<file path="src/rtl/rs_station.sv">
// Reservation station: holds dispatched instructions until both sources are ready,
// wakes sources on CDB tag match and issues up to N_WAY entries per cycle, lowest index first.
module rs_station #(
  parameter int N_WAY        = 2,
  parameter int N_RS         = 8,
  parameter int TAG_BITS     = 6,
  parameter int PAYLOAD_BITS = 32
) (
  input  logic                          clock,
  input  logic                          reset,
  input  logic [N_WAY-1:0]              dis_valid,
  input  logic [N_WAY*TAG_BITS-1:0]     dis_dest_tag,
  input  logic [N_WAY*TAG_BITS-1:0]     dis_src1_tag,
  input  logic [N_WAY-1:0]              dis_src1_ready,
  input  logic [N_WAY*TAG_BITS-1:0]     dis_src2_tag,
  input  logic [N_WAY-1:0]              dis_src2_ready,
  input  logic [N_WAY*PAYLOAD_BITS-1:0] dis_payload,
  input  logic [N_WAY*TAG_BITS-1:0]     cdb_tag,
  input  logic [N_WAY-1:0]              fu_ready,
  output logic [N_WAY-1:0]              dis_accepted,
  output logic [$clog2(N_WAY):0]        free_rs_num,
  output logic [N_WAY-1:0]              issue_valid,
  output logic [N_WAY*TAG_BITS-1:0]     issue_dest_tag,
  output logic [N_WAY*TAG_BITS-1:0]     issue_src1_tag,
  output logic [N_WAY*TAG_BITS-1:0]     issue_src2_tag,
  output logic [N_WAY*PAYLOAD_BITS-1:0] issue_payload
);

  localparam int ENT_W  = (N_RS > 1) ? $clog2(N_RS) : 1;
  localparam int FCNT_W = $clog2(N_RS + 1);
  localparam int NUM_W  = $clog2(N_WAY) + 1;

  logic [N_RS-1:0]         r_valid;
  logic [N_RS-1:0]         r_rdy1;
  logic [N_RS-1:0]         r_rdy2;
  logic [TAG_BITS-1:0]     r_dest    [N_RS];
  logic [TAG_BITS-1:0]     r_src1    [N_RS];
  logic [TAG_BITS-1:0]     r_src2    [N_RS];
  logic [PAYLOAD_BITS-1:0] r_payload [N_RS];

  logic [FCNT_W-1:0] w_free_cnt;
  logic [ENT_W-1:0]  w_dis_idx [N_WAY];
  logic [ENT_W-1:0]  w_iss_idx [N_WAY];
  logic [N_WAY-1:0]  w_dis_rdy1;
  logic [N_WAY-1:0]  w_dis_rdy2;

  // A zero tag never matches, so idle CDB lanes cannot wake anything.
  function automatic logic cdbHit(input logic [TAG_BITS-1:0] tag,
                                  input logic [N_WAY*TAG_BITS-1:0] cdb);
    logic hit;
    hit = 1'b0;
    for (int l = 0; l < N_WAY; l++) begin
      if (tag != '0 && cdb[l*TAG_BITS +: TAG_BITS] == tag) hit = 1'b1;
    end
    return hit;
  endfunction

  always_comb begin
    w_free_cnt = '0;
    for (int e = 0; e < N_RS; e++) begin
      if (!r_valid[e]) w_free_cnt = w_free_cnt + FCNT_W'(1);
    end
    if (w_free_cnt >= FCNT_W'(N_WAY)) free_rs_num = NUM_W'(N_WAY);
    else                              free_rs_num = NUM_W'(w_free_cnt);
  end

  // Only slots free in registered state are targeted, so a slot being issued this cycle is never reused.
  always_comb begin
    logic [N_RS-1:0]   taken;
    logic [FCNT_W-1:0] nAcc;
    logic              found;
    taken        = '0;
    nAcc         = '0;
    found        = 1'b0;
    dis_accepted = '0;
    w_dis_rdy1   = '0;
    w_dis_rdy2   = '0;
    for (int i = 0; i < N_WAY; i++) begin
      w_dis_idx[i]  = '0;
      w_dis_rdy1[i] = dis_src1_ready[i] || dis_src1_tag[i*TAG_BITS +: TAG_BITS] == '0 ||
                      cdbHit(dis_src1_tag[i*TAG_BITS +: TAG_BITS], cdb_tag);
      w_dis_rdy2[i] = dis_src2_ready[i] || dis_src2_tag[i*TAG_BITS +: TAG_BITS] == '0 ||
                      cdbHit(dis_src2_tag[i*TAG_BITS +: TAG_BITS], cdb_tag);
      found = 1'b0;
      if (dis_valid[i] && nAcc < w_free_cnt) begin
        dis_accepted[i] = 1'b1;
        nAcc = nAcc + FCNT_W'(1);
        for (int e = 0; e < N_RS; e++) begin
          if (!found && !r_valid[e] && !taken[e]) begin
            found        = 1'b1;
            taken[e]     = 1'b1;
            w_dis_idx[i] = ENT_W'(e);
          end
        end
      end
    end
  end

  always_comb begin
    logic [N_RS-1:0] used;
    logic            found;
    used           = '0;
    found          = 1'b0;
    issue_valid    = '0;
    issue_dest_tag = '0;
    issue_src1_tag = '0;
    issue_src2_tag = '0;
    issue_payload  = '0;
    for (int k = 0; k < N_WAY; k++) begin
      w_iss_idx[k] = '0;
      found = 1'b0;
      for (int e = 0; e < N_RS; e++) begin
        if (!found && !used[e] && r_valid[e] && r_rdy1[e] && r_rdy2[e]) begin
          found          = 1'b1;
          used[e]        = 1'b1;
          issue_valid[k] = 1'b1;
          w_iss_idx[k]   = ENT_W'(e);
          issue_dest_tag[k*TAG_BITS +: TAG_BITS]         = r_dest[e];
          issue_src1_tag[k*TAG_BITS +: TAG_BITS]         = r_src1[e];
          issue_src2_tag[k*TAG_BITS +: TAG_BITS]         = r_src2[e];
          issue_payload[k*PAYLOAD_BITS +: PAYLOAD_BITS]  = r_payload[e];
        end
      end
    end
  end

  // Wakeup, issue-clear and insert touch disjoint entries, so their order here is immaterial.
  always_ff @(posedge clock or posedge reset) begin
    if (reset) begin
      r_valid <= '0;
      r_rdy1  <= '0;
      r_rdy2  <= '0;
      for (int e = 0; e < N_RS; e++) begin
        r_dest[e]    <= '0;
        r_src1[e]    <= '0;
        r_src2[e]    <= '0;
        r_payload[e] <= '0;
      end
    end else begin
      for (int e = 0; e < N_RS; e++) begin
        if (r_valid[e] && cdbHit(r_src1[e], cdb_tag)) r_rdy1[e] <= 1'b1;
        if (r_valid[e] && cdbHit(r_src2[e], cdb_tag)) r_rdy2[e] <= 1'b1;
      end
      for (int k = 0; k < N_WAY; k++) begin
        if (issue_valid[k] && fu_ready[k]) r_valid[w_iss_idx[k]] <= 1'b0;
      end
      for (int i = 0; i < N_WAY; i++) begin
        if (dis_accepted[i]) begin
          r_valid[w_dis_idx[i]]   <= 1'b1;
          r_rdy1[w_dis_idx[i]]    <= w_dis_rdy1[i];
          r_rdy2[w_dis_idx[i]]    <= w_dis_rdy2[i];
          r_dest[w_dis_idx[i]]    <= dis_dest_tag[i*TAG_BITS +: TAG_BITS];
          r_src1[w_dis_idx[i]]    <= dis_src1_tag[i*TAG_BITS +: TAG_BITS];
          r_src2[w_dis_idx[i]]    <= dis_src2_tag[i*TAG_BITS +: TAG_BITS];
          r_payload[w_dis_idx[i]] <= dis_payload[i*PAYLOAD_BITS +: PAYLOAD_BITS];
        end
      end
    end
  end

endmodule

</file>
<file path="config.mk">
export PLATFORM = ihp-sg13g2
export DESIGN_NAME = rs_station
export DESIGN_NICKNAME = d
export VERILOG_FILES = /design/src/rtl/rs_station.sv
export SDC_FILE = /design/constraint.sdc
export NUM_CORES = 1
export LEC_CHECK = 0
export BUFFER_PORTS_ARGS = -buffer_cell sg13g2_buf_4
export CAP_MARGIN = 30
export CORE_UTILIZATION = 63
export CTS_BUF_LIST = sg13g2_buf_2 sg13g2_buf_4 sg13g2_buf_8
export DETAILED_ROUTE_END_ITERATION = 12
export PLACE_DENSITY_LB_ADDON = 0.25
export SYNTH_ARGS = -nofsm -noshare
export SYNTH_HDL_FRONTEND = slang
export SYNTH_SLANG_ARGS = --single-unit
</file>
<file path="constraint.sdc">
create_clock -name clock -period 17.43 [get_ports clock]
set_input_delay 0 -clock clock [delete_from_list [all_inputs] [get_ports clock]]
set_output_delay 0 -clock clock [all_outputs]
set_load 0.05 [all_outputs]
</file>
======== After elaboration in Yosys (flattened, before gate mapping) ========
Index checks and enable logic that the tools add are counted.
cells by class
  add/subtract/negate cells ............... 7
  $lt $le $gt $ge ......................... 15
  eq/ne operators ......................... 40
  multiplexer cells ....................... 265
  bitwise gates (word level) .............. 8
  reductions and logical operators ........ 225
operators by type and width
  kind                                                         number
  two-way mux 32 bit                                           18
  bitwise mux 256 bit                                          2
  two-way mux 256 bit                                          2
  two-way mux 6 bit                                            50
  bitwise mux 48 bit                                           6
  two-way mux 48 bit                                           6
  equality test 6 bit                                          40
  demux 32 bit (select 3 bit)                                  2
  logical AND 1 bit                                            142
  two-way mux 1 bit                                            126
  nonzero test 6 bit                                           20
  two-way mux 3 bit                                            26
  two-way mux 8 bit                                            9
  logical NOT 1 bit                                            51
  demux 6 bit (select 3 bit)                                   2
  bitwise mux 8 bit                                            4
  adder 4 x 1 -> 4 bit (second input constant)                 7
  two-way mux 4 bit                                            7
  logical NOT 6 bit                                            4
  bitwise AND 8 bit                                            2
  less-than comparator 3 x 4 -> 1 bit (second input constant)  4
  inverter 8 bit                                               2
  bitwise OR 8 bit                                             2
  demux 1 bit (select 3 bit)                                   4
  9 further kinds                                              22
word-level totals
  register bits ........................... 424
  input bits .............................. 122
  output and inout bits ................... 106
  word-level logic and storage cells ...... 595

======== Logic depth before layout (Yosys ltp) ========
Gate-level depths: netlist of the first run.
  depth after elaboration ................. 92
  depth in mapped cells ................... 15
  depth with buffers taken out ............ 10

======== Worst setup path after synthesis of the first run ========
No wires, ideal clock.
  path kind ............................... register -> register
  start point ............................. register r_valid[3]
  end point ............................... register r_src2[16] in the netlist's numbering
  library setup time ...................... 0.122 ns
  arrival time ............................ 1.797 ns
  required time ........................... 17.308 ns
  slack ................................... 15.511 ns
  stages on the path, launching flop included .. 16
  path buffers ............................ 5
  period minus slack after synthesis ...... 1.919 ns
  cells stage by stage .................... dfrbpq_1 buf_16 xnor2_1 xnor2_1 xor2_1 and2_1 buf_4 a21o_1 a21o_1 buf_8 inv_8 nand3_1 nor3_2 buf_8 buf_16 mux2_1
between the ends
  elaborated cells between the ends (all ways) .. 114
  those cells by class .................... 4 x add/sub; 6 x order compare; 58 x mux; 2 x bitwise; 44 x reduce/logical
RTL lines
  what                                 line  source
  start, declared                      33    logic [N_RS-1:0] r_valid;
  start signal, assigned               130   r_valid <= '0;
  start signal, assigned by index      145   if (issue_valid[k] && fu_ready[k]) r_valid[w_iss_idx[k]] <= 1'b0;
  start signal, assigned by index      149   r_valid[w_dis_idx[i]] <= 1'b1;
  two-way mux 4 bit (*)                61    if (!r_valid[e]) w_free_cnt = w_free_cnt + FCNT_W'(1);
  adder 4 x 1 -> 4 bit                 61
  two-way mux 4 bit (*)                61
  adder 4 x 1 -> 4 bit                 61
  two-way mux 4 bit (*)                61
  adder 4 x 1 -> 4 bit                 61
  two-way mux 4 bit (*)                61
  adder 4 x 1 -> 4 bit                 61
  two-way mux 4 bit (*)                61
  less-than comparator 1 x 4 -> 1 bit  85    if (dis_valid[i] && nAcc < w_free_cnt) begin
  logical AND 1 bit                    85
  two-way mux 1 bit                    85
  less-than comparator 4 bit (*)       85
  logical AND 1 bit (*)                85
  two-way mux 1 bit (*)                85
  named net dis_accepted[1]            20    output logic [N_WAY-1:0] dis_accepted,
  two-way mux 48 bit (*)               148   if (dis_accepted[i]) begin
  end signal, assigned by index        154   r_src2[w_dis_idx[i]] <= dis_src2_tag[i*TAG_BITS +: TAG_BITS];
  end, declared                        38    logic [TAG_BITS-1:0] r_src2 [N_RS];
Mark *: on every way through the listed nets, which the timed path passes. The rest lies on a longest branch. The select of a mux whose other input is x is not followed.

======== Final worst setup path of the first run ========
  start point ............................. register r_valid[3]
  end point ............................... register r_payload[98] in the netlist's numbering
between the ends
  cells in the longest elaborated chain, start to end .. 58
  elaborated cells between the ends (all ways) .. 114
  those cells by class .................... 4 x add/sub; 6 x order compare; 58 x mux; 2 x bitwise; 44 x reduce/logical
ends and longest elaborated chain
  what                                                                                              line  source
  two-way mux 4 bit                                                                                 61
  adder 4 x 1 -> 4 bit                                                                              61
  two-way mux 4 bit                                                                                 61
  adder 4 x 1 -> 4 bit                                                                              61
  two-way mux 4 bit                                                                                 61
  adder 4 x 1 -> 4 bit                                                                              61
  two-way mux 4 bit                                                                                 61
  adder 4 x 1 -> 4 bit                                                                              61
  (+42 left out)                                                                                    --
  two-way mux 3 bit                                                                                 85
  inverter 3 -> 4 bit (not written as such)                                                         155   r_payload[w_dis_idx[i]] <= dis_payload[i*PAYLOAD_BITS +: PAYLOAD_BITS];
  >= comparator 4 bit (not written as such) or less-than comparator 4 x 1 -> 1 bit (tied branches)  155
  logical AND 1 bit (not written as such)                                                           155
  two-way mux 32 bit (not written as such)                                                          155
  demux 32 bit (select 3 bit)                                                                       155
  bitwise mux 256 bit                                                                               155
  two-way mux 256 bit (*)                                                                           148
  end signal, assigned by index                                                                     155
  end, declared                                                                                     39    logic [PAYLOAD_BITS-1:0] r_payload [N_RS];
Every way passes the cells marked *; elsewhere a longest branch is shown, timed or not. The select of a mux whose other input is x is not followed.

==> results, run 1 <==
- Port buffering added 227 buffers.
- The total negative setup slack is 0 ns.
- Buffers added to address setup during post-CTS repair amount to 0.
- The max-slew violation count is 0.
- Detailed routing placed a total of 12.73 mm of wire on Metal4.
- The number of remaining DRC errors is 0.
- Power spread over the standard cell area amounts to 106.6 mW/mm².
- The violation count after the first detailed-routing iteration is 2795.
- The number of register bits inferred by synthesis is 424.
- The final worst-path cycle share is 20.42%.
- The instance count of the mapped netlist is 2907.
- Setup repair after global routing left no endpoint under its margin.
- The area of all placed cells without fillers is 0.05834 mm².
- The H-tree was split into 3 levels.
- The floorplan step defined a die boundary enclosing 0.1069 mm².
- The initial utilization of the core area, before any placement, comes to 64.15%.
- After floorplanning, the core was sized to cover 0.08370 mm².
- Relative to the synthesized area, the layout overhead comes to 8.661%.
- The die outline width is 326.9 µm.
- The number of warnings printed during yosys synthesis is 1.
- In this run the cell area measured after placement is 0.05488 mm².
- The tightest min-delay check is of the in2reg type.
- For this run the aggregate overflow at the end of global routing stands at 0.
- The number of antenna repair diodes is 0.
- In this run, post-CTS hold repair placed 118 buffers.
- Across the VDD grid, the largest voltage drop is 1555 µV.
- The first-pass GRT wire length is 204.9 mm.
- After clock tree synthesis, the repair step resized 0 gates.
- The share of synthesized area occupied by flip-flops and latches is 38.69%.
- At the worst endpoint, the arrival time is 3.76 ns.
- Max-cap violations in this run came to 0.
- The highest net fanout along the worst path is 8.
- During tapcell insertion the tool placed 0 well taps.
- The die is 326.9 µm tall.
- The number of max-fanout violations in the final report came to 0.
- The clock network latency to the later pin of the worst-skew pair is 0.33 ns.
- Entering global routing, the biggest net connects 9 pins.
- The mean instance size in the synthesized netlist is 18.47 µm².
- The final worst slack is 13.87 ns.
- The worst slew margin relative to its limit is 45.50%.
- The via count of the first global-routing pass is 25510.
- Setup violations remaining at the end of the flow were counted as 0.
- Based on the critical path, the design can be clocked at up to 281.0 MHz.
- The post-route antenna net violation count is 0.
- The clock tree skew after final layout is 0.01196 ns.
- Hold is met by 0.09438 ns.
- Global routing used 16.45% of the available tracks across all layers.
- The wire-length estimate of the detail-placed layout is 104.7 mm.
- The number of different library cells used by synthesis comes to 37.
- The commonest register cell after synthesis is sg13g2_dfrbpq_1.
- The number of placed instances with taps included is 3060.
- The analysis attributes to cell leakage a power of 2047 nW.
- The total length of routed Metal3 wires is 61.90 mm.
- In the routed layout, each cell is associated on average with a via count of 7.891.
- Counting the buffers created by CTS gives 62.
- The standard-cell row count is 76.
- The number of top-level pins is 228.
- The slew at the pin closest to its max-slew limit is 1.367 ns.
- The startpoint type of the worst setup path is a flip-flop.
- The run finished with clean final reports.
- The number of nets in the synthesized netlist is 3029.
- The aggregate routed wire length is 138.1 mm.
- The initial antenna violation count came to 0.
- The maximum clock path buffer count is 3.
- The clock edge transition at the registers on the reported setup and hold paths is 0.04 ns.
- The setup path with the least slack is of type reg2reg.
- The buffer cell driving the clock tree root is sg13g2_buf_8.
- The required time of the critical path is 17.63 ns.
- The worst setup timing slack at the placement stage is 14.31 ns.
- The routed length on Metal2 is 62.82 mm.
- The TritonCTS clock tree is built.
- The synthesized area is 0.05369 mm².
- The clock sink count is 424.
- For this run, the number of standard cells in the final layout without fillers is 3243.
- The first detailed-routing pass ran for 6 iterations.
- In the final layout, the share of cells above drive strength 1 is 9.374%.
- STA classifies the critical path endpoint as a flip-flop.
- The net count reported at finish is 3364.
- The final hold violation count came to 0.
- At the end of routability-driven placement, the weighted congestion stood at 0.5880.
- Dividing the detail-routed wire length by the instance count gives 42.58 µm.
- The via count is 25590.
- The minimum clock period is 3.558 ns.
-- critical path: stages (launching register included) --
cell and delay, ns:
sg13g2_dfrbpq_1 0.21, sg13g2_buf_1 0.18, sg13g2_xnor2_1 0.15, sg13g2_xnor2_1 0.25
sg13g2_xor2_1 0.17, sg13g2_and2_1 0.13, sg13g2_a21o_1 0.11, sg13g2_a21o_1 0.20
sg13g2_inv_8 0.04, sg13g2_nand3_1 0.14, sg13g2_nor3_2 0.41, sg13g2_buf_1 0.30
sg13g2_buf_1 0.25, sg13g2_buf_1 0.28, sg13g2_mux2_1 0.21, sg13g2_dlygate4sd3_1 0.38
-- where the power goes --
part / internal, mW / total (mW) / switching [mW]
sequential: 2.03 / 2.40 / 0.369
clock: 0.274 / 0.527 / 0.251
combinational: 1.53 / 3.30 / 1.77
-- through the flow --
| stage | util (%) | total power [mW] |
|---|---|---|
| global route | 69.70 | 6.474 |
| CTS | 69.70 | 6.152 |
| global placement | 65.57 | 5.457 |
| finish | 69.70 | 6.222 |
| floorplan | - | 4.730 |
| detailed placement | 65.57 | 5.543 |
-- sequential cells by signal (all words and copies together) (netlist names) --
signal and count:
r_rdy1 8, r_payload 256, r_rdy2 8, r_src1 48
r_dest 48, r_valid 8, r_src2 48
-- synth_stat cells (8+ instances only) --
cell type | instances | area share (%)
sg13g2_a21oi_1 | 21 | 0.35
sg13g2_xnor2_1 | 95 | 2.6
sg13g2_nand4_1 | 12 | 0.24
sg13g2_mux2_1 | 817 | 28
sg13g2_and2_1 | 11 | 0.19
sg13g2_buf_2 | 22 | 0.37
sg13g2_xor2_1 | 154 | 4.2
sg13g2_a221oi_1 | 114 | 3.1
sg13g2_and3_1 | 9 | 0.21
sg13g2_buf_16 | 27 | 2.3
sg13g2_nand2_1 | 182 | 2.5
sg13g2_a21o_1 | 12 | 0.28
sg13g2_buf_1 | 364 | 4.9
sg13g2_nor3_1 | 23 | 0.39
sg13g2_nor2_1 | 82 | 1.1
sg13g2_o21ai_1 | 39 | 0.66
sg13g2_dfrbpq_1 | 424 | 39
sg13g2_nand3_1 | 104 | 1.8
sg13g2_inv_1 | 15 | 0.15
sg13g2_nor4_1 | 58 | 1.2
sg13g2_buf_8 | 27 | 1.2
sg13g2_a22oi_1 | 256 | 5.2
sg13g2_buf_4 | 8 | 0.22
-- cell families after synthesis --
group	count (synthesis)	share of synthesized area (%)
AOI/OAI and AO/OA	444	9.608
muxes	818	27.65
DFF	424	38.69
buffers and inverters	464	9.163
and+or+nand+nor	508	8.152
xor gates and xnor gates	249	6.733
-- final cells by class --
type	count	area [µm²]
repair buffers	719	7936
inverters	16	99.79
fillers	3596	25360
clock buffers	65	1533
flip-flops and latches	424	20770
multi-input cells	2019	28000
-- layer usage --
| layer | up-vias | global-route usage (%) | part of all wire (%) |
|---|---|---|---|
| Metal4 | 77 | 1.641 | 9.2 |
| Metal1 | 11480 | - | - |
| Metal3 | 1779 | 26.37 | 45 |
| Metal2 | 12250 | 39.04 | 45 |
| Metal5 | - | 0.05770 | 0.46 |
-- layout by cell type, fill, tap and decap left out, types with 2 or more instances in the layout --
cell                  count
sg13g2_o21ai_1           39
sg13g2_nor4_1            58
sg13g2_a21o_1            12
sg13g2_a22oi_1          256
sg13g2_xor2_1           154
sg13g2_a21oi_2            2
sg13g2_mux2_1           817
sg13g2_buf_8             65
sg13g2_a21oi_1           21
sg13g2_or2_1              5
sg13g2_nand2b_1           4
sg13g2_inv_1             15
sg13g2_nand3b_1           2
sg13g2_nor3_2             5
sg13g2_and3_1             9
sg13g2_and2_1            11
sg13g2_dfrbpq_1         424
sg13g2_buf_4            227
sg13g2_nand2_1          182
sg13g2_xnor2_1           95
sg13g2_a221oi_1         114
sg13g2_nand4_1           12
sg13g2_nor2_1            82
sg13g2_buf_1            374
sg13g2_or4_1              4
sg13g2_nor3_1            23
sg13g2_or3_1              2
sg13g2_nand3_1          104
sg13g2_dlygate4sd3_1    118
-- path summary, 6_finish.rpt --
| path | endpoint | slack (ns) | from | depth (start not counted) |
|---|---|---|---|---|
| max in group asynchronous | r_payload[3] | 15.91 | reset | 8 |
| min in group asynchronous | r_payload[89] | 0.16 | reset | 3 |
| worst max register to register | r_payload[98] | 13.87 | r_valid[3] | 15 |
| worst max-delay path | r_payload[98] | 13.87 | r_valid[3] | 15 |
| worst min register to register | r_valid[3] | 0.37 | r_valid[3] | 2 |
| worst min-delay path | r_src1[47] | 0.09 | dis_src1_tag[11] | 3 |
Note: power is estimated with default switching activity, not from simulation.
==> run 2: changes to the inputs <==
--- a/config.mk
+++ b/config.mk
@@ -5,9 +5,10 @@
 export SDC_FILE = /design/constraint.sdc
 export NUM_CORES = 1
 export LEC_CHECK = 0
+export ABC_AREA = 1
 export BUFFER_PORTS_ARGS = -buffer_cell sg13g2_buf_4
 export CAP_MARGIN = 30
-export CORE_UTILIZATION = 63
+export CORE_UTILIZATION = 57
 export CTS_BUF_LIST = sg13g2_buf_2 sg13g2_buf_4 sg13g2_buf_8
 export DETAILED_ROUTE_END_ITERATION = 12
 export PLACE_DENSITY_LB_ADDON = 0.25
==> constraint.sdc (replaced) <==
create_clock -name clock -period 3.09 [get_ports clock]
set_input_delay 0 -clock clock [delete_from_list [all_inputs] [get_ports clock]]
set_output_delay 0 -clock clock [all_outputs]
set_load 0.05 [all_outputs]
==> run 2 against run 1 <==
Worst setup slack got worse by 14 ns. Critical path depth fell by 2. Combinational power rose to 5.0 times the previous value. Register-to-register slack got worse by 14 ns. Clock skew rose by 0.0023 ns. Synthesized area rose by 13%. Non-clock buffer count rose by 244. Synthesized cell count rose by 70%. Total power rose to 5.3 times the previous value. Clock-buffer cell count did not move. Die area rose by 22%. Clock power rose to 5.7 times the previous value.
==> results, run 2 <==
- The run finished with clean final reports.
- In the synthesized netlist, the cells that appear most often are sg13g2_nand2_1 (1490), sg13g2_nand3_1 (688), sg13g2_nor2_1 (444), sg13g2_dfrbpq_1 (424), sg13g2_buf_1 (333).
- The vertical die dimension is 361.3 µm.
- After layout, the worst path uses 95.90% of the clock period.
- The most used flip-flop cell after synthesis is sg13g2_dfrbpq_1.
- The clock sink count is 424.
- The dominant cell by count in the synthesized netlist is sg13g2_nand2_1.
- The initial utilization of the core area, before any placement, comes to 57.97%.
- The standard-cell row count is 85.
- The via count of the first global-routing pass is 35320.
- Summing all placed instances gives a cell area of 0.06249 mm².
- The multi-input combinational cells in the finished layout cover a total of 0.03149 mm².
- The cell count of the worst hold path is 5.
- The utilization after layout is 61.91%.
- The average instance in the mapped netlist occupies 12.28 µm².
- The final-layout fill cell count is 5990.
- Static timing analysis puts the maximum clock frequency at 337.5 MHz.
- The final hold violation count was 0.
- The register ranked first by flip-flop count is r_payload.
- The clock tree skew after final layout is 0.01425 ns.
- The non-filler instance count after layout is 5389.
- The post-route antenna net violation count is 0.
- The final RePlAce weighted congestion is 0.6207.
- The synthesized netlist occupies a cell area of 0.06070 mm².
- The buffer cell driving the clock tree root is sg13g2_buf_8.
- Clock latency on the worst-skew pair, taken at its later pin, is 0.35 ns.
- The floorplan step defined a die boundary enclosing 0.1306 mm².
- The worst setup path is captured at an output port.
- After detailed routing, the average wire length per cell comes to 33.40 µm.
- The share of synthesized area occupied by flip-flops and latches is 34.22%.
- The worst voltage drop across the vdd grid is 33750 µV.
- The area growth from synthesis to layout is 6.794%.
- The via count is 37090.
- The net count reported at finish is 5510.
- The clock edge transition at the registers on the reported setup and hold paths is 0.04 ns.
- The required time of the critical path is 3.09 ns.
- The worst register-to-register path ends at r_payload[68].
- The H-tree generated during clock tree synthesis spans 3 levels.
- The detailed placer's ending HPWL is 141.2 mm.
- The start-to-end type of the worst setup path is reg2out.
- The sequential cells in the finished layout cover a total of 0.02077 mm².
- The share of cells above drive strength 1 is 8.072%.
- For this floorplan the total number of well-tap instances is 0.
- The worst hold slack is 0.04379 ns.
- The startpoint type of the worst setup path is a flip-flop.
- The first-pass GRT wire length is 264.9 mm.
- The worst register-to-register path begins at r_valid[0].
- After synthesis, the largest area contributor takes up 34.22% of total cell area.
- The number of search-and-repair iterations in the first detailed-routing pass is 5.
- Summed over all cells, the static leakage comes to 2795 nW.
- The violation count after the first detailed-routing iteration is 3211.
- Measured along the x axis, the die boundary spans 361.3 µm.
- In this run, synthesis produced a sequential element count of 424.
- The longest clock path from root to sink contains 3 buffers.
- Entering global routing, the biggest net connects 9 pins.
- The core area is 0.1047 mm².
- For hold timing, the worst endpoint is r_payload[62].
- The overall overflow remaining after global route is 0.
- In this run the most critical hold path is launched from dis_payload[62].
- For this design the ratio of total power to cell area is 505.9 mW/mm².
- In the layout the commonest cells are sg13g2_nand2_1 (1488), sg13g2_nand3_1 (688), sg13g2_buf_1 (585), sg13g2_nor2_1 (444), sg13g2_dfrbpq_1 (424).
- The net count of the mapped netlist is 5065.
- Pin placement for this block handled 228 I/O pins.
- The number of flip-flops in the largest register is 256.
- The initial antenna violation count was 0.
- Ranked by total cell area, the synthesized netlist is headed by sg13g2_dfrbpq_1 (34%), sg13g2_nand2_1 (18%), sg13g2_nand3_1 (10%), sg13g2_nor2_1 (5.3%), sg13g2_buf_1 (4.0%).
- The ratio of routed vias to standard cells is 6.883.
- After detailed placement, the design holds a cell count of 5275.
- The count of buffers added on input and output ports is 227.
- Setup slack closes at 0.1267 ns.
- The number of remaining DRC errors is 0.
- At the pin with the least slew margin, the transition time is 0.8046 ns.
- The worst min-delay path category is in2reg.
- The number of max-cap violations is 0.
- The worst slew margin relative to its limit is 67.91%.
- The minimum clock period is 2.963 ns.
- After detailed routing, the total wire length is 180.0 mm.
- Measured in cells, the most critical reg-to-reg path has a length of 23.
- The data arrival time of the critical path is 2.96 ns.
- Of all nets on the critical path, the largest fanout is 7.
- The TritonCTS clock tree is built.
- The setup check on the worst reg-to-reg path leaves a slack of 0.18 ns.
- The instance count of the mapped netlist is 4943.
- The number of max-fanout violations in the final report is 0.
- The TritonCTS buffer count is 62.
- The total global-route track usage is 17.39%.
- The area of all placed cells without fillers is 0.06483 mm².
- The library cell used most frequently in the layout, excluding fill and tap cells, is sg13g2_nand2_1.
- For this run, the number of Yosys warnings is 1.
- At the placement stage, the worst setup path has a slack of 0.2339 ns.
- Counting distinct cell types in the post-synthesis netlist gives 34.
- The final setup violation count is 0.
- The max-slew violation count is 0.
- The largest total area in the synthesized netlist belongs to sg13g2_dfrbpq_1.
- The repair_antennas step left the layout with diodes totalling 0.
run 2: layer usage:
metal	vias up	global-route usage, %	part of all wire, %	wire, µm
Metal3	2439	30.02	47	85390
Metal2	16980	38.01	41	73640
Metal5	-	0.4060	1.5	2651
Metal1	17460	-	-	-
Metal4	219	1.864	10	18310
run 2: worst max-delay path by stage:
stage                          start                  to  cells after the start
final                     r_valid[0]  issue_src1_tag[10]                     13
after global routing      r_valid[0]      r_payload[139]                     25
after CTS                 r_valid[0]   issue_payload[37]                     13
after detailed placement  r_valid[0]      r_payload[190]                     24
after global placement    r_valid[1]      r_payload[190]                     22
after floorplan           r_valid[0]           r_rdy2[6]                     24
run 2: cell type report:
cell class / count / share of cell area, %
multi-input combinational: 3660 / 48.57
sequential: 424 / 32.04
timing repair buffer: 963 / 14.66
inverter: 277 / 2.368
clock buffer: 65 / 2.365
run 2: critical path, cell delays in order (launching register included):
cell	delay, ns
sg13g2_dfrbpq_1	0.25
sg13g2_nand3_1	0.27
sg13g2_inv_2	0.18
sg13g2_nand2_2	0.18
sg13g2_and2_1	0.13
sg13g2_nand2b_1	0.07
sg13g2_nor2_1	0.24
sg13g2_inv_2	0.21
sg13g2_buf_1	0.21
sg13g2_buf_1	0.17
sg13g2_nor2_1	0.05
sg13g2_nor4_1	0.27
sg13g2_nand4_1	0.23
sg13g2_buf_4	0.15
run 2: cell families (layout without fill, tap and decap cells):
logic type / Yosys count / count (layout) / share of synthesized area (%)
compound gates: 429 / 429 / 7.820
xor+xnor: 89 / 89 / 2.128
buf+inv: 859 / 1305 / 13.93
flops: 424 / 424 / 34.22
simple gates: 3142 / 3142 / 41.90
run 2: through the flow:
step	power [mW]	TNS, ns
floorplan	24.58	0
global placement	29.07	0
detailed placement	29.31	0
CTS	32.32	0
global route	34.36	-0.01242
finish	32.80	0
run 2: report_power, final:
group          switching (mW)  total [mW]  internal (mW)
logic                    10.8        16.5           5.72
clock network            1.47        3.02           1.55
registers                1.94        13.3           11.4
run 2: timing repair:
item,in CTS,in global routing
setup buffers,0,2
hold endpoints to repair,336,0
hold buffers,47,0
resized for setup,3,6
pin swaps,0,1
setup endpoints to repair,12,65
